`src/rtl/instruction_fetch_unit.sv`:
```
// Fetch stage: owns the word PC, issues 1-cycle-latency imem reads and hands
// {instr, pc} to decode over valid/ready, with a 1-entry skid for stalls.
module instruction_fetch_unit #(
  parameter int ADDR_WIDTH = 32,
  parameter int IMEM_DEPTH = 256,
  parameter logic [ADDR_WIDTH-1:0] RESET_PC = '0
) (
  input  logic                  clk,
  input  logic                  reset,
  output logic                  imem_req,
  output logic [ADDR_WIDTH-1:0] imem_addr,
  input  logic [31:0]           imem_rdata,
  output logic [31:0]           if_instr,
  output logic [ADDR_WIDTH-1:0] if_pc,
  output logic                  if_valid,
  input  logic                  dec_ready,
  input  logic                  jump,
  input  logic [31:0]           jump_address,
  input  logic                  branch_taken,
  input  logic [31:0]           branch_offset,
  input  logic [ADDR_WIDTH-1:0] branch_pc,
  output logic                  halted
);

  typedef enum logic {RUN, HALT} state_t;

  state_t                state_q, state_d;
  logic [ADDR_WIDTH-1:0] pc_q, tag_pc, skid_pc, target;
  logic [31:0]           skid_instr;
  logic                  inflight, skid_vld;
  logic                  redirect, in_range, can_load, issue;

  assign in_range = 64'(pc_q) < 64'(IMEM_DEPTH);
  assign redirect = jump | branch_taken;
  assign target   = jump ? jump_address[ADDR_WIDTH-1:0]
                         : branch_pc + ADDR_WIDTH'(1) + branch_offset[ADDR_WIDTH-1:0];
  assign can_load = !if_valid | dec_ready;
  // Only issue when the return is guaranteed a home (output or empty skid).
  assign issue    = (state_q == RUN) && in_range && !skid_vld && (!inflight || can_load);

  assign imem_req  = issue;
  assign imem_addr = pc_q;
  assign halted    = (state_q == HALT);

  always_comb begin
    state_d = state_q;
    if (redirect)
      state_d = RUN;
    else if (state_q == RUN && !in_range)
      state_d = HALT;
  end

  always_ff @(posedge clk) begin
    if (reset) begin
      state_q    <= RUN;
      pc_q       <= RESET_PC;
      tag_pc     <= '0;
      inflight   <= 1'b0;
      skid_vld   <= 1'b0;
      skid_instr <= '0;
      skid_pc    <= '0;
      if_instr   <= '0;
      if_pc      <= '0;
      if_valid   <= 1'b0;
    end else begin
      state_q <= state_d;
      if (redirect) begin
        // Any read issued before or during this cycle is wrong-path and dropped.
        pc_q     <= target;
        inflight <= 1'b0;
        skid_vld <= 1'b0;
        if_valid <= 1'b0;
        if_instr <= '0;
      end else begin
        inflight <= issue;
        if (issue) begin
          pc_q   <= pc_q + ADDR_WIDTH'(1);
          tag_pc <= pc_q;
        end
        if (skid_vld) begin
          if (can_load) begin
            if_instr <= skid_instr;
            if_pc    <= skid_pc;
            if_valid <= 1'b1;
            skid_vld <= 1'b0;
          end
        end else if (inflight) begin
          if (can_load) begin
            if_instr <= imem_rdata;
            if_pc    <= tag_pc;
            if_valid <= 1'b1;
          end else begin
            skid_instr <= imem_rdata;
            skid_pc    <= tag_pc;
            skid_vld   <= 1'b1;
          end
        end else if (dec_ready) begin
          if_valid <= 1'b0;
        end
      end
    end
  end

endmodule

```
`config.mk`:
```
export PLATFORM = asap7
export DESIGN_NAME = instruction_fetch_unit
export DESIGN_NICKNAME = d
export VERILOG_FILES = /design/src/rtl/instruction_fetch_unit.sv
export SDC_FILE = /design/constraint.sdc
export NUM_CORES = 1
export LEC_CHECK = 0
export BUFFER_PORTS_ARGS = -buffer_cell BUFx2_ASAP7_75t_R
export CORE_MARGIN = 1
export CORE_UTILIZATION = 40
export CORNER = WC
export DETAILED_ROUTE_END_ITERATION = 10
export HOLD_SLACK_MARGIN = 12.0
export MAX_ROUTING_LAYER = M5
export PLACE_DENSITY = 0.6
export SYNTH_ARGS = -nofsm -noshare
export SYNTH_HDL_FRONTEND = slang
export SYNTH_SLANG_ARGS = --single-unit
```
`constraint.sdc`:
```
# times in ps, capacitances in fF
create_clock -name clk -period 565 [get_ports clk]
set_input_delay 113 -clock clk [delete_from_list [all_inputs] [get_ports clk]]
set_output_delay 113 -clock clk [all_outputs]
set_load 10 [all_outputs]
```
======== Word-level counts from Yosys, hierarchy flattened ========
Cells that the tools add are included.
word-level totals
  register bits after elaboration ......... 196
  latch bits .............................. 0
  memory bits (writable) .................. 0
  bits in read-only memories .............. 0
  bits of input ports ..................... 133
  output and inout bits ................... 99
  memories ................................ 0
cells by class
  $add $sub $neg .......................... 3
  $mul .................................... 0
  divide/modulo/power cells ............... 0
  order comparisons ....................... 1
  equality and inequality tests ........... 0
  shifts and indexed selects .............. 0
  muxes and demuxes ....................... 18
  bitwise gates (word level) .............. 6
  reductions and logical operators ........ 17
operators with widths
  cell                                                                   number
  32-bit 2-to-1 mux                                                      11
  32-bit by 1-bit adder with 32-bit output, second input constant        2
  32-bit adder                                                           1
  32-bit by 9-bit < comparator with 1-bit output, second input constant  1
  1-bit 2-to-1 mux                                                       7
  1-bit logical AND                                                      4
  1-bit logical NOT                                                      4
  1-bit NOT                                                              4
  2-bit AND reduction                                                    2
  4-bit AND reduction                                                    1
  2-bit nonzero test                                                     2
  3-bit AND reduction                                                    1
  3-bit nonzero test                                                     1
  1-bit bitwise OR                                                       2
  2-bit OR reduction                                                     1
  1-bit logical OR                                                       1

======== Depth between registers and ports, before layout ========
Gate-level depths: netlist (run 1).
  depth in word-level cells ............... 6
  depth in mapped cells ................... 10

======== Worst setup path after synthesis (run 1) ========
Ideal clock, no wire load.
  path kind ............................... input to register
  from .................................... in branch_offset[0]
  to ...................................... reg pc_q[18] (netlist: imem_addr[18])
  setup time .............................. 28.2 ps
  arrival ................................. 520.4 ps
  data required time ...................... 536.8 ps
  slack ................................... 16.4 ps
  stages on the path ...................... 10
  path through ............................ OR2x2 -> FAx1 -> INVx1 -> AO221x1 -> AO21x1 -> AO21x1 -> AO221x1 -> XOR2x2 -> AND3x1 -> OA21x2
on the way
  longest elaborated chain between the ends .. 3
ends and longest elaborated chain
  item                  line  source
  start, declared       20    input logic [31:0] branch_offset,
  32-bit adder          36    : branch_pc + ADDR_WIDTH'(1) + branch_offset[ADDR_WIDTH-1:0];
  32-bit 2-to-1 mux     35    assign target = jump ? jump_address[ADDR_WIDTH-1:0]
  32-bit 2-to-1 mux     67    if (redirect) begin
  end signal, assigned  69    pc_q <= target;
  end signal, assigned  77    pc_q <= pc_q + ADDR_WIDTH'(1);
  end, declared         28    logic [ADDR_WIDTH-1:0] pc_q, tag_pc, skid_pc, target;
Every way passes these cells.
A chain may end at the register's enable or synchronous reset.

======== Worst setup path in the final report (run 1) ========
  from .................................... reg pc_q[28] (netlist: imem_addr[28])
  to ...................................... out imem_req
on the way
  longest elaborated chain between the ends .. 4
ends and longest elaborated chain
  item                                            line  source
  32-bit by 9-bit < comparator with 1-bit output  33    assign in_range = 64'(pc_q) < 64'(IMEM_DEPTH);
  1-bit logical AND (3 in series)                 39    assign issue = (state_q == RUN) && in_range && !skid_vld && (!inflight || can_load);
  end, declared                                   10    output logic imem_req,
Every way passes these cells.

==> impl_results.md, run 1 <==
* Sw Pwr at 200.6 uW
* R2r setup slk at 10 ps
* Syn. warnings at 1
* First-iteration detailed-routing DRC count at 282
* Slowest library cell on the worst path: DFFHQNx1
* Layout net count at 1594
* Via count at about 12000
* Failing checks: negative setup slack
* # port buffers at 231
* Final ANT Viol Nets at 0
* Critical Path End: imem_req
* Final slew viol count at 0
* Reg-to-reg startpoint: imem_addr[17]
* Critical Path Fanout Max at 2
* P_int at 543.0 uW
* Routed len/inst at 2.309 um
* Routed wire length at ~3700 um
* R2R depth at 9
* CTS tree: built
* Run status: finished with violations
* Drt via density at 7.413
* Share of cells above drive strength 1 at 47.25%
* DP Worst Slack at -25.91 ps
* CP delay by family, top: simple AND/OR/NAND/NOR gates
* Clk pwr share at 34.8%
* Register share of total power at 44.7%
* Antenna cells at 0
* Period utilisation layout at 103.2%
* Initial core utilization at 40.59%
* Grt total ovfl at 0
* Number of global-route vias before repair at 11030
* H-tree levels at 4
* Pwr Density at 4029 nW/um2
* Sw frac at 26.89%
* Final hold violation count at 0
* Startpoint types: flop
* Worst slew margin at about 22%
* Final instance area at 185.2 um2
* RSZ-0062 raised after global routing: yes
* GRT Total Usage at between 10% and 20%
* Fillers at 2181
* Largest stage delay, worst path at 83 ps
* Full die area at approximately 510 um2
* CP Class: flop to output port
* RR Endpoint: imem_addr[29]
* Critical-path cell list: AND4x1 -> AND5x1 -> AND5x2 -> AND3x4 -> BUFx12f
* Final setup margin at -18.29 ps
* Syn Inst Count at approximately 1400
* Skew final at just over 9 ps
* 1st-pass router iterations at 4
* Final setup TNS at -18.29 ps
* First-pass GRT wire length at approximately 5700 um
* Cts bufs inserted at 17
* Worst path depth at 5
* DP Area at between 150 and 200 um2
* Fmax achieved at 1714 MHz
* Largest net degree at the start of global routing at 87
* Max VDD drop at 0.001747 V
* Flops & latches, synth at roughly 200
* Worst Path Buf+Inv at 1
* Synth Net Count at 1488
* Hpwl dp at roughly 2700 um
* Worst Path Required at between 400 and 500 ps
* Clock sinks at 196
* Worst slew pin tran at 248.5 ps
* Residual DRC at 0
* Combinational share of power at 20.5%
* CP arrival at 470 ps
* RD Place Congestion at 0.5953
* Syn_area_per_cell at roughly 0.12 um2
* CP Capture Type: output port
* Netlist cell types at 41
* Area growth, synth to finish at 10.06%
* Die Width at 22.51 um
* Worst hold slack at approximately 23 ps
* Rows at 75
* Final-report setup violation count at 1
* Leak at 2408 nW
* Core area at 414.4 um2
* Hold Crit Class: primary input to flop
* Clk Latency, worst-skew pair at 127 ps
* I/O Pins at 232
* Max Buffers Root-to-Sink at 2
* Netlist Area Pre-Place at 168.2 um2
* Clk pin slew, worst setup/hold paths at between 20 and 30 ps
* Sequential area share after synthesis at approximately a third
* Max-Cap Viols at 0
* Root buf cell: BUFx4
* Synth async-reset ratio at 0%
* Top_reg_cell synth: DFFHQNx1
* CP startpoint: imem_addr[28]
* Minimum clock period at 583.3 ps
* Die height at 22.51 um
[Yosys cell counts, types with 2 or more instances]
master | count | area [um2]
OR3x1 | 12 | 1.050
AND3x1 | 56 | 4.899
AO21x1 | 100 | 8.748
AO222x2 | 3 | 0.5249
XNOR2x2 | 20 | 3.208
MAJx2 | 26 | 3.412
NOR2x1 | 39 | 3.412
AOI211x1 | 39 | 6.823
AOI221x1 | 2 | 0.4082
OA21x2 | 16 | 1.633
AND4x1 | 14 | 1.429
AOI22x1 | 10 | 1.458
OAI22x1 | 7 | 1.021
DFFHQNx1 | 196 | 57.15
OAI21x1 | 5 | 0.5832
AO22x1 | 4 | 0.5249
AND5x1 | 4 | 0.4666
BUFx3 | 11 | 0.9623
XOR2x2 | 39 | 6.255
AOI21x1 | 4 | 0.4666
OR2x2 | 49 | 4.287
OR4x1 | 6 | 0.6124
OA31x2 | 2 | 0.4374
AND2x2 | 61 | 5.336
AO221x1 | 22 | 3.208
BUFx2 | 177 | 12.90
AO31x2 | 2 | 0.4666
INVx1 | 145 | 6.342
OA211x2 | 159 | 18.55
NAND2x1 | 113 | 9.885
[state kept, by name, indices dropped and copies added, names as in the netlist]
signal	flops
inflight	1
if_instr	32
halted	1
skid_pc	32
if_pc	32
skid_instr	32
if_valid	1
skid_vld	1
imem_addr	32
tag_pc	32
[layer usage]
layer	part of all wire [%]	vias up	track usage, %	wire [um]
M1	-	4753	-	-
M2	41	6505	20.52	1526
M3	48	635	17.55	1806
M4	7.5	138	2.259	281
M5	3.5	0	2.361	132
M6	0	0	-	0
M7	0	-	-	0
[power by group through the flow]
stage	Sequential, mW	Clock [mW]	Combinational (mW)
final	0.333	0.260	0.153
after global placement	0.345	0	0.150
after CTS	0.333	0.264	0.152
after floorplan	0.345	0	0.115
after detailed placement	0.345	0	0.150
after global routing	0.333	0.273	0.159
[layout by cell type (no fill, tap or decap), types with 4 or more instances in the layout]
master and instances:
NOR2x1 40, BUFx4f 5, AND4x1 14, OR4x1 6
AO22x1 4, AND2x2 61, OAI22x1 7, OA211x2 159
AND3x1 56, BUFx6f 5, MAJx2 26, OA21x2 16
BUFx3 4, XOR2x2 39, AO221x1 22, AO21x1 99
INVx5 5, INVx1 143, XNOR2x2 20, OR3x1 12
AOI22x1 10, AOI211x1 39, OAI21x1 5, NAND2x1 112
AOI21x1 4, OR2x2 49, BUFx2 264, BUFx10 21
DFFHQNx1 195
[logic make-up after synthesis]
| family | count (synthesis) | share of synthesized area, % |
|---|---|---|
| xor+xnor | 60 | 5.729 |
| buf+inv | 336 | 12.32 |
| compound gates | 376 | 26.75 |
| fa+ha+maj | 27 | 2.149 |
| simple gates | 359 | 19.08 |
| flops | 196 | 33.97 |
[worst reg2reg max path, stage delays in order, from the launching register on]
cell	delay, ps
DFFHQNx1	86
AND4x1	52
AND5x1	58
AND5x2	66
AND3x4	47
BUFx2	56
NOR2x2	58
AO21x1	52
AO21x1	39
OAI21x1	13
[per-stage QoR]
| step | instances | util (%) | power, mW |
|---|---|---|---|
| floorplan | 1354 | - | 0.4593 |
| global placement | 1575 | 42.93 | 0.4949 |
| detailed placement | 1575 | 42.93 | 0.4954 |
| CTS | 1615 | 44.52 | 0.7494 |
| global route | 1623 | 44.68 | 0.7651 |
| finish | 1623 | 44.68 | 0.7461 |
[how the worst min path moves through the flow]
stage | slack [ps] | cells after the start | start | end
after detailed placement | 85 | 1 | if_pc[10] | if_pc[10]
after CTS | 12 | 3 | jump_address[26] | imem_addr[26]
final | 23 | 3 | jump_address[21] | imem_addr[21]
after global placement | 85 | 1 | if_pc[26] | if_pc[26]
after floorplan | 82 | 1 | if_pc[0] | if_pc[0]
after global routing | 14 | 3 | jump_address[21] | imem_addr[21]
[area by class of cell]
| class | count | area [um2] | area share (%) |
|---|---|---|---|
| repair buffers | 277 | 20.94 | 11.31 |
| clock buffers | 26 | 4.855 | 2.622 |
| flip-flops and latches | 196 | 57.18 | 30.88 |
| clock inverters | 6 | 0.6269 | 0.3386 |
| well taps | 150 | 4.374 | 2.362 |
| inverters | 145 | 6.401 | 3.457 |
| multi-input cells | 823 | 90.78 | 49.03 |
[what timing repair did]
item,4_1_cts,5_1_grt
cloned,0,1
gates resized for setup,8,1
setup endpoints to repair,1,12
hold buffers,0,6
pin swaps,6,2
setup buffers,8,1
hold endpoints to repair,0,6
(Power assumes the default switching activity.)
==> run 2: changes to the inputs <==
Settings changed: PLACE_DENSITY 0.6 to 0.62.
==> run 2 against run 1 <==
The run still ends with negative setup slack unresolved. Worst setup slack lost 2.5 ps. Clock power up 3%. Non-clock buffer count up 5. Die area unchanged. Critical path depth is the same. Clock skew increased by 0.93 ps. Sequential power about the same. Power up 0.94%. Maximum frequency down 0.43%.
==> impl_results.md, run 2 (synthesis results as in run 1) <==
* Critical Path Fanout Max at 2 (unchanged)
* Drt via density at 7.256 (-2.1%)
* RD Place Congestion at 0.6055 (+1.7%)
* Grt total ovfl at 0 (unchanged)
* Root buf cell: BUFx4
* CP delay by family, top: simple AND/OR/NAND/NOR gates
* RSZ-0062 raised after global routing: yes
* CP arrival at 473 ps (+2 ps)
* Leak at 2420 nW (+0.50%)
* Share of cells above drive strength 1 at 47.29% (about the same)
* Fin util at 44.83% (+0.15 points)
* Final-report setup violation count at 1 (unchanged)
* M4 wire length at 257 um (-8.5%)
* I/O Pins at 232 (unchanged)
* Failing checks: negative setup slack
* Period utilisation layout at 103.7% (+0.44 points)
* CTS tree: built
* Rows at 75 (unchanged)
* Startpoint types: flop
* # port buffers at 231 (unchanged)
* Run status: finished with violations
* Worst Path Required at 452 ps (about the same)
* Placed instance count at 1582 (+0.44%)
* Hpwl dp at 2713 um (-0.93%)
* Multi-input gate area at 90.72 um2 (about the same)
* Routed wl M3 at 1717 um (-4.9%)
* Max-Cap Viols at 0 (unchanged)
* GRT Total Usage at 11.09% (-0.33 points)
* Commonest non-fill, non-tap cells in the layout: BUFx2, DFFHQNx1, OA211x2
* Via count at 11800 (-1.9%)
* Routed len/inst at 2.235 um (-3.2%)
* Clk Latency, worst-skew pair at 129 ps (about the same)
* Commonest non-fill, non-tap cell in the layout: BUFx2
* Die Width at 22.51 um (unchanged)
* Number of global-route vias before repair at 10880 (-1.4%)
* Layout net count at 1599 (+0.31%)
* H-tree levels at 4 (unchanged)
* Finished Layout Cells at 1626 (+0.18%)
* Routed wire length at 3634 um (-3.0%)
* Max Buffers Root-to-Sink at 2 (unchanged)
* CP Capture Type: output port
* Slowest library cell on the worst path: DFFHQNx1
* Clock sinks at 196 (unchanged)
* Final slew viol count at 0 (unchanged)
* Final setup margin at -20.78 ps (-2.491 ps)
* Minimum clock period at 585.8 ps (+2.491 ps)
* Largest stage delay, worst path at 82 ps (about the same)
* Residual DRC at 0 (unchanged)
* Worst Path Buf+Inv at 1 (unchanged)
* Initial core utilization at 40.59% (unchanged)
* Core area at 414.4 um2 (unchanged)
* First-pass GRT wire length at 5607 um (-2.1%)
* Pwr Density at 4053 nW/um2 (+0.59%)
* CP Class: flop to output port
* Final ANT Viol Nets at 0 (unchanged)
* Clk pin slew, worst setup/hold paths at 27 ps (about the same)
* Die height at 22.51 um (unchanged)
* Top Layer Used: M5
* Hold Crit Class: primary input to flop
* Worst hold slack at 19.09 ps (-4.258 ps)
* Area growth, synth to finish at 10.44%
* Antenna cells at 0 (unchanged)
* Final hold violation count at 0 (unchanged)
* Skew final at 9.990 ps (+0.9305 ps)
* Fillers at 2107 (-3.4%)
* Worst slew pin tran at 267.9 ps (+19.35 ps)
* Fmax achieved at 1707 MHz (-0.43%)
* Worst slew margin at 16.29% (-6.0 points)
* Full die area at 506.6 um2 (unchanged)
* First-iteration detailed-routing DRC count at 359 (+27%)
* Critical-path cell list: AND4x1 -> AND5x1 -> AND5x2 -> AND3x4 -> BUFx12f
* Cts bufs inserted at 17 (unchanged)
* 1st-pass router iterations at 4 (unchanged)
* FF/Latch Area at 57.18 um2 (unchanged)
* Largest net degree at the start of global routing at 97 (+11%)
* M2 Wirelength at 1507 um (-1.2%)
* Max VDD drop at 0.001659 V (-5.0%)
## run 2: area by class of cell
cell class                      instances  share of cell area (%)
Inverter                              145                   3.445
Multi-Input combinational cell        823                   48.83
Sequential cell                       196                   30.78
Clock inverter                          7                  0.4708
Tap cell                              150                   2.354
Timing Repair Buffer                  282                   11.47
Clock buffer                           23                   2.652
## run 2: path summary, 6_finish.rpt
kind,startpoint,endpoint,slack (ps),cells past startpoint
worst max register to register,imem_addr[18],tag_pc[7],7,9
worst min register to register,if_pc[15],if_pc[15],85,1
worst max-delay path,imem_addr[18],imem_req,-21,5
worst min-delay path,jump_address[21],imem_addr[21],19,3
## run 2: what timing repair did
item                                    CTS  global route
hold endpoints to repair                  3             6
hold buffers                              3             4
gates cloned                              0             1
gates resized for setup                   6             2
endpoints found under the setup margin    1            38
setup buffers                             6             0
pin swaps                                 5             4
## run 2: routing by layer
metal  global-route usage [%]  vias to the layer above
M1                          -                     4760
M2                      20.27                     6338
M3                      16.56                      570
M4                      2.175                      130
M5                      2.600                        0
M6                          -                        0
M7                          -                        -
## run 2: metrics by stage
step / worst slack, ps / instance area, um2 / power, mW / setup TNS, ps
after global placement: -25.86 / 178.4 / 0.4948 / -67.61
after detailed placement: -26.70 / 178.4 / 0.4953 / -66.75
after floorplan: 16.43 / 168.2 / 0.4593 / 0
after global routing: -40.50 / 185.8 / 0.7724 / -140.7
after CTS: -26.95 / 185.4 / 0.7570 / -26.95
final: -20.78 / 185.8 / 0.7531 / -20.78
## run 2: worst min-delay path: stages
cell     delay, ps
BUFx2           24
AOI22x1         16
AOI21x1         15
## run 2: power breakdown
group | switching, mW | internal, mW
sequential | 0.00347 | 0.330
combinational | 0.0786 | 0.0715
clock | 0.118 | 0.150
total | 0.200 | 0.551
==> run 3: changes to the inputs <==
Settings changed: CELL_PAD_IN_SITES_DETAIL_PLACEMENT from default to 0, CELL_PAD_IN_SITES_GLOBAL_PLACEMENT from default to 2, CORE_UTILIZATION 40 to 37, PLACE_DENSITY 0.62 to 0.83.
==> run 3 against run 2 <==
The run still ends with negative setup slack unresolved. Worst setup slack improved by 18 ps. Global-route usage decreased by 0.27 points. Power increased by 12%. Sequential share of layout area decreased by 0.61 points. Core utilization decreased by 2.5 points. Cell count increased by 0.86%. Critical path type unchanged. Largest power group is now clock. Highest routed layer unchanged.
==> impl_results.md, run 3 (synthesis results as in run 1) <==
* Run status: finished with violations
* Failing checks: negative setup slack
* RSZ-0062 raised after global routing: yes
* Placed instance count at 1596 (+0.88%)
* Final-report setup violation count at 1 (unchanged)
* Residual DRC at 0 (unchanged)
* Cts bufs inserted at 17 (unchanged)
* Worst Path Buf+Inv at 1 (unchanged)
* Root buf cell: BUFx8
* Reg-to-reg startpoint: imem_addr[27]
* Commonest non-fill, non-tap cell in the layout: BUFx2
* First-pass GRT wire length at 5770 um (+2.9%)
* Period utilisation layout at 100.5% (-3.2 points)
* M2 Wirelength at 1580 um (+4.8%)
* Worst slew margin at 24.47% (+8.2 points)
* Critical-path cell list: AND4x1 -> AND5x1 -> AND5x2 -> AND3x4 -> BUFx12f
* Fmax achieved at 1761 MHz (+3.1%)
* M4 wire length at 278 um (+8.2%)
* Share of cells above drive strength 1 at 47.57% (+0.28 points)
* Layout net count at 1605 (+0.38%)
* Worst slew pin tran at 241.7 ps (-26.18 ps)
* Min-delay src: jump_address[26]
* Rows at 78 (+4.0%)
* Die Width at 23.32 um (+3.6%)
* Grt total ovfl at 0 (unchanged)
* RR Endpoint: imem_addr[2]
* Via count at 11770 (-0.20%)
* Startpoint types: flop
* 1st-pass router iterations at 4 (unchanged)
* Fillers at 2267 (+7.6%)
* Finished Layout Cells at 1640 (+0.86%)
* R2r setup slk at 0.03 ps (-7 ps)
* Clk pin slew, worst setup/hold paths at 21 ps (-6 ps)
* Hold Crit Class: primary input to flop
* Max-Cap Viols at 0 (unchanged)
* Antenna cells at 0 (unchanged)
* Final slew viol count at 0 (unchanged)
* Final ANT Viol Nets at 0 (unchanged)
* Largest net degree at the start of global routing at 63 (-35%)
* Pwr Density at 4465 nW/um2 (+10%)
* Area growth, synth to finish at 12.67%
* Clk Latency, worst-skew pair at 115 ps (-14 ps)
* Critical Path Fanout Max at 2 (unchanged)
* CP delay by family, top: simple AND/OR/NAND/NOR gates
* I/O Pins at 232 (unchanged)
* Clock sinks at 196 (unchanged)
* Routed len/inst at 2.301 um (+2.9%)
* Worst Path Required at 452 ps (about the same)
* Full die area at 543.9 um2 (+7.4%)
* CP Class: flop to output port
* Max VDD drop at 0.003600 V (+120%)
* Number of global-route vias before repair at 11030 (+1.4%)
* Hold_buf cts at 0 (-3)
* Minimum clock period at 568.0 ps (-17.83 ps)
* Die height at 23.32 um (+3.6%)
* Worst hold endpoint: imem_addr[26]
* Skew final at 10.03 ps (+0.04324 ps)
* R2R depth at 9 (unchanged)
* CTS tree: built
* Drt via density at 7.179 (-1.1%)
* CP Capture Type: output port
* Core area at 448.1 um2 (+8.1%)
* Max Buffers Root-to-Sink at 2 (unchanged)
* GRT Total Usage at 10.82% (-0.27 points)
* Slowest library cell on the worst path: DFFHQNx1
* CP arrival at 455 ps (-18 ps)
* Cells on Worst Hold Path at 3 (unchanged)
* Commonest non-fill, non-tap cells in the layout: BUFx2, DFFHQNx1, OA211x2
* Final setup margin at -2.953 ps (+17.83 ps)
* Initial core utilization at 37.54% (-3.0 points)
* First-iteration detailed-routing DRC count at 292 (-19%)
* Routed wl M3 at 1758 um (+2.4%)
* RD Place Congestion at 0.5947 (-1.8%)
* # port buffers at 231 (unchanged)
* Routed wire length at 3773 um (+3.8%)
* Leak at 2490 nW (+2.9%)
* Final hold violation count at 0 (unchanged)
* Hpwl dp at 2837 um (+4.6%)
* H-tree levels at 4 (unchanged)
* Largest stage delay, worst path at 82 ps (about the same)
* DP Worst Slack at -32.12 ps (-5.419 ps)
## run 3: worst min-delay path, delay by kind of cell
family,cells,cell delay [ps]
AOI/OAI and AO/OA,2,26
buffers and inverters,1,24
## run 3: per-stage QoR
stage	hold slack [ps]	power, mW	area [um2]	setup TNS [ps]	util (%)
after floorplan	82.47	0.4593	168.2	0	-
after global placement	85.32	0.4967	179.3	-110.6	40.01
after detailed placement	84.95	0.4970	179.3	-129.4	40.01
after CTS	25.46	0.8516	189.0	-9.129	42.18
after global routing	24.67	0.8684	189.5	-44.49	42.30
final	28.48	0.8463	189.5	-2.953	42.30
## run 3: report_power, final
group          leakage, nW  switching (mW)  internal (mW)
sequential             501         0.00347          0.331
clock                  171           0.135          0.223
combinational         1820          0.0790         0.0723
total                 2490           0.218          0.626
## run 3: how the worst max path moves through the flow
| stage | start | end | slack [ps] | cells past startpoint |
|---|---|---|---|---|
| floorplan | branch_offset[0] | imem_addr[18] | 16 | 10 |
| global placement | branch_offset[0] | imem_addr[18] | -30 | 11 |
| detailed placement | branch_offset[0] | imem_addr[18] | -32 | 11 |
| CTS | imem_addr[27] | imem_req | -9 | 5 |
| global route | imem_addr[17] | imem_req | -17 | 5 |
| finish | imem_addr[27] | imem_req | -3 | 5 |
## run 3: metal layers
metal | vias to the layer above | share of wire, % | GRT usage (%)
M7 | - | 0 | -
M3 | 555 | 47 | 16.19
M5 | 0 | 4.1 | 2.469
M1 | 4776 | - | -
M6 | 0 | 0 | -
M2 | 6311 | 42 | 19.26
M4 | 132 | 7.4 | 2.711
## run 3: what timing repair did
item / in CTS / in global routing
gates cloned: 0 / 1
endpoints found under the setup margin: 1 / 10
setup buffers: 5 / 6
gates resized for setup: 7 / 0
pin swaps: 5 / 1
## run 3: area by class of cell
type                       count  area, um2  share of cell area (%)
clock inverter                 8      1.633                  0.8615
tap                          156      4.549                   2.400
clock buffer                  24      7.261                   3.831
timing repair buffer         288      21.80                   11.50
multi-input combinational    823      90.72                   47.86
sequential                   196      57.18                   30.17
inverter                     145      6.401                   3.377
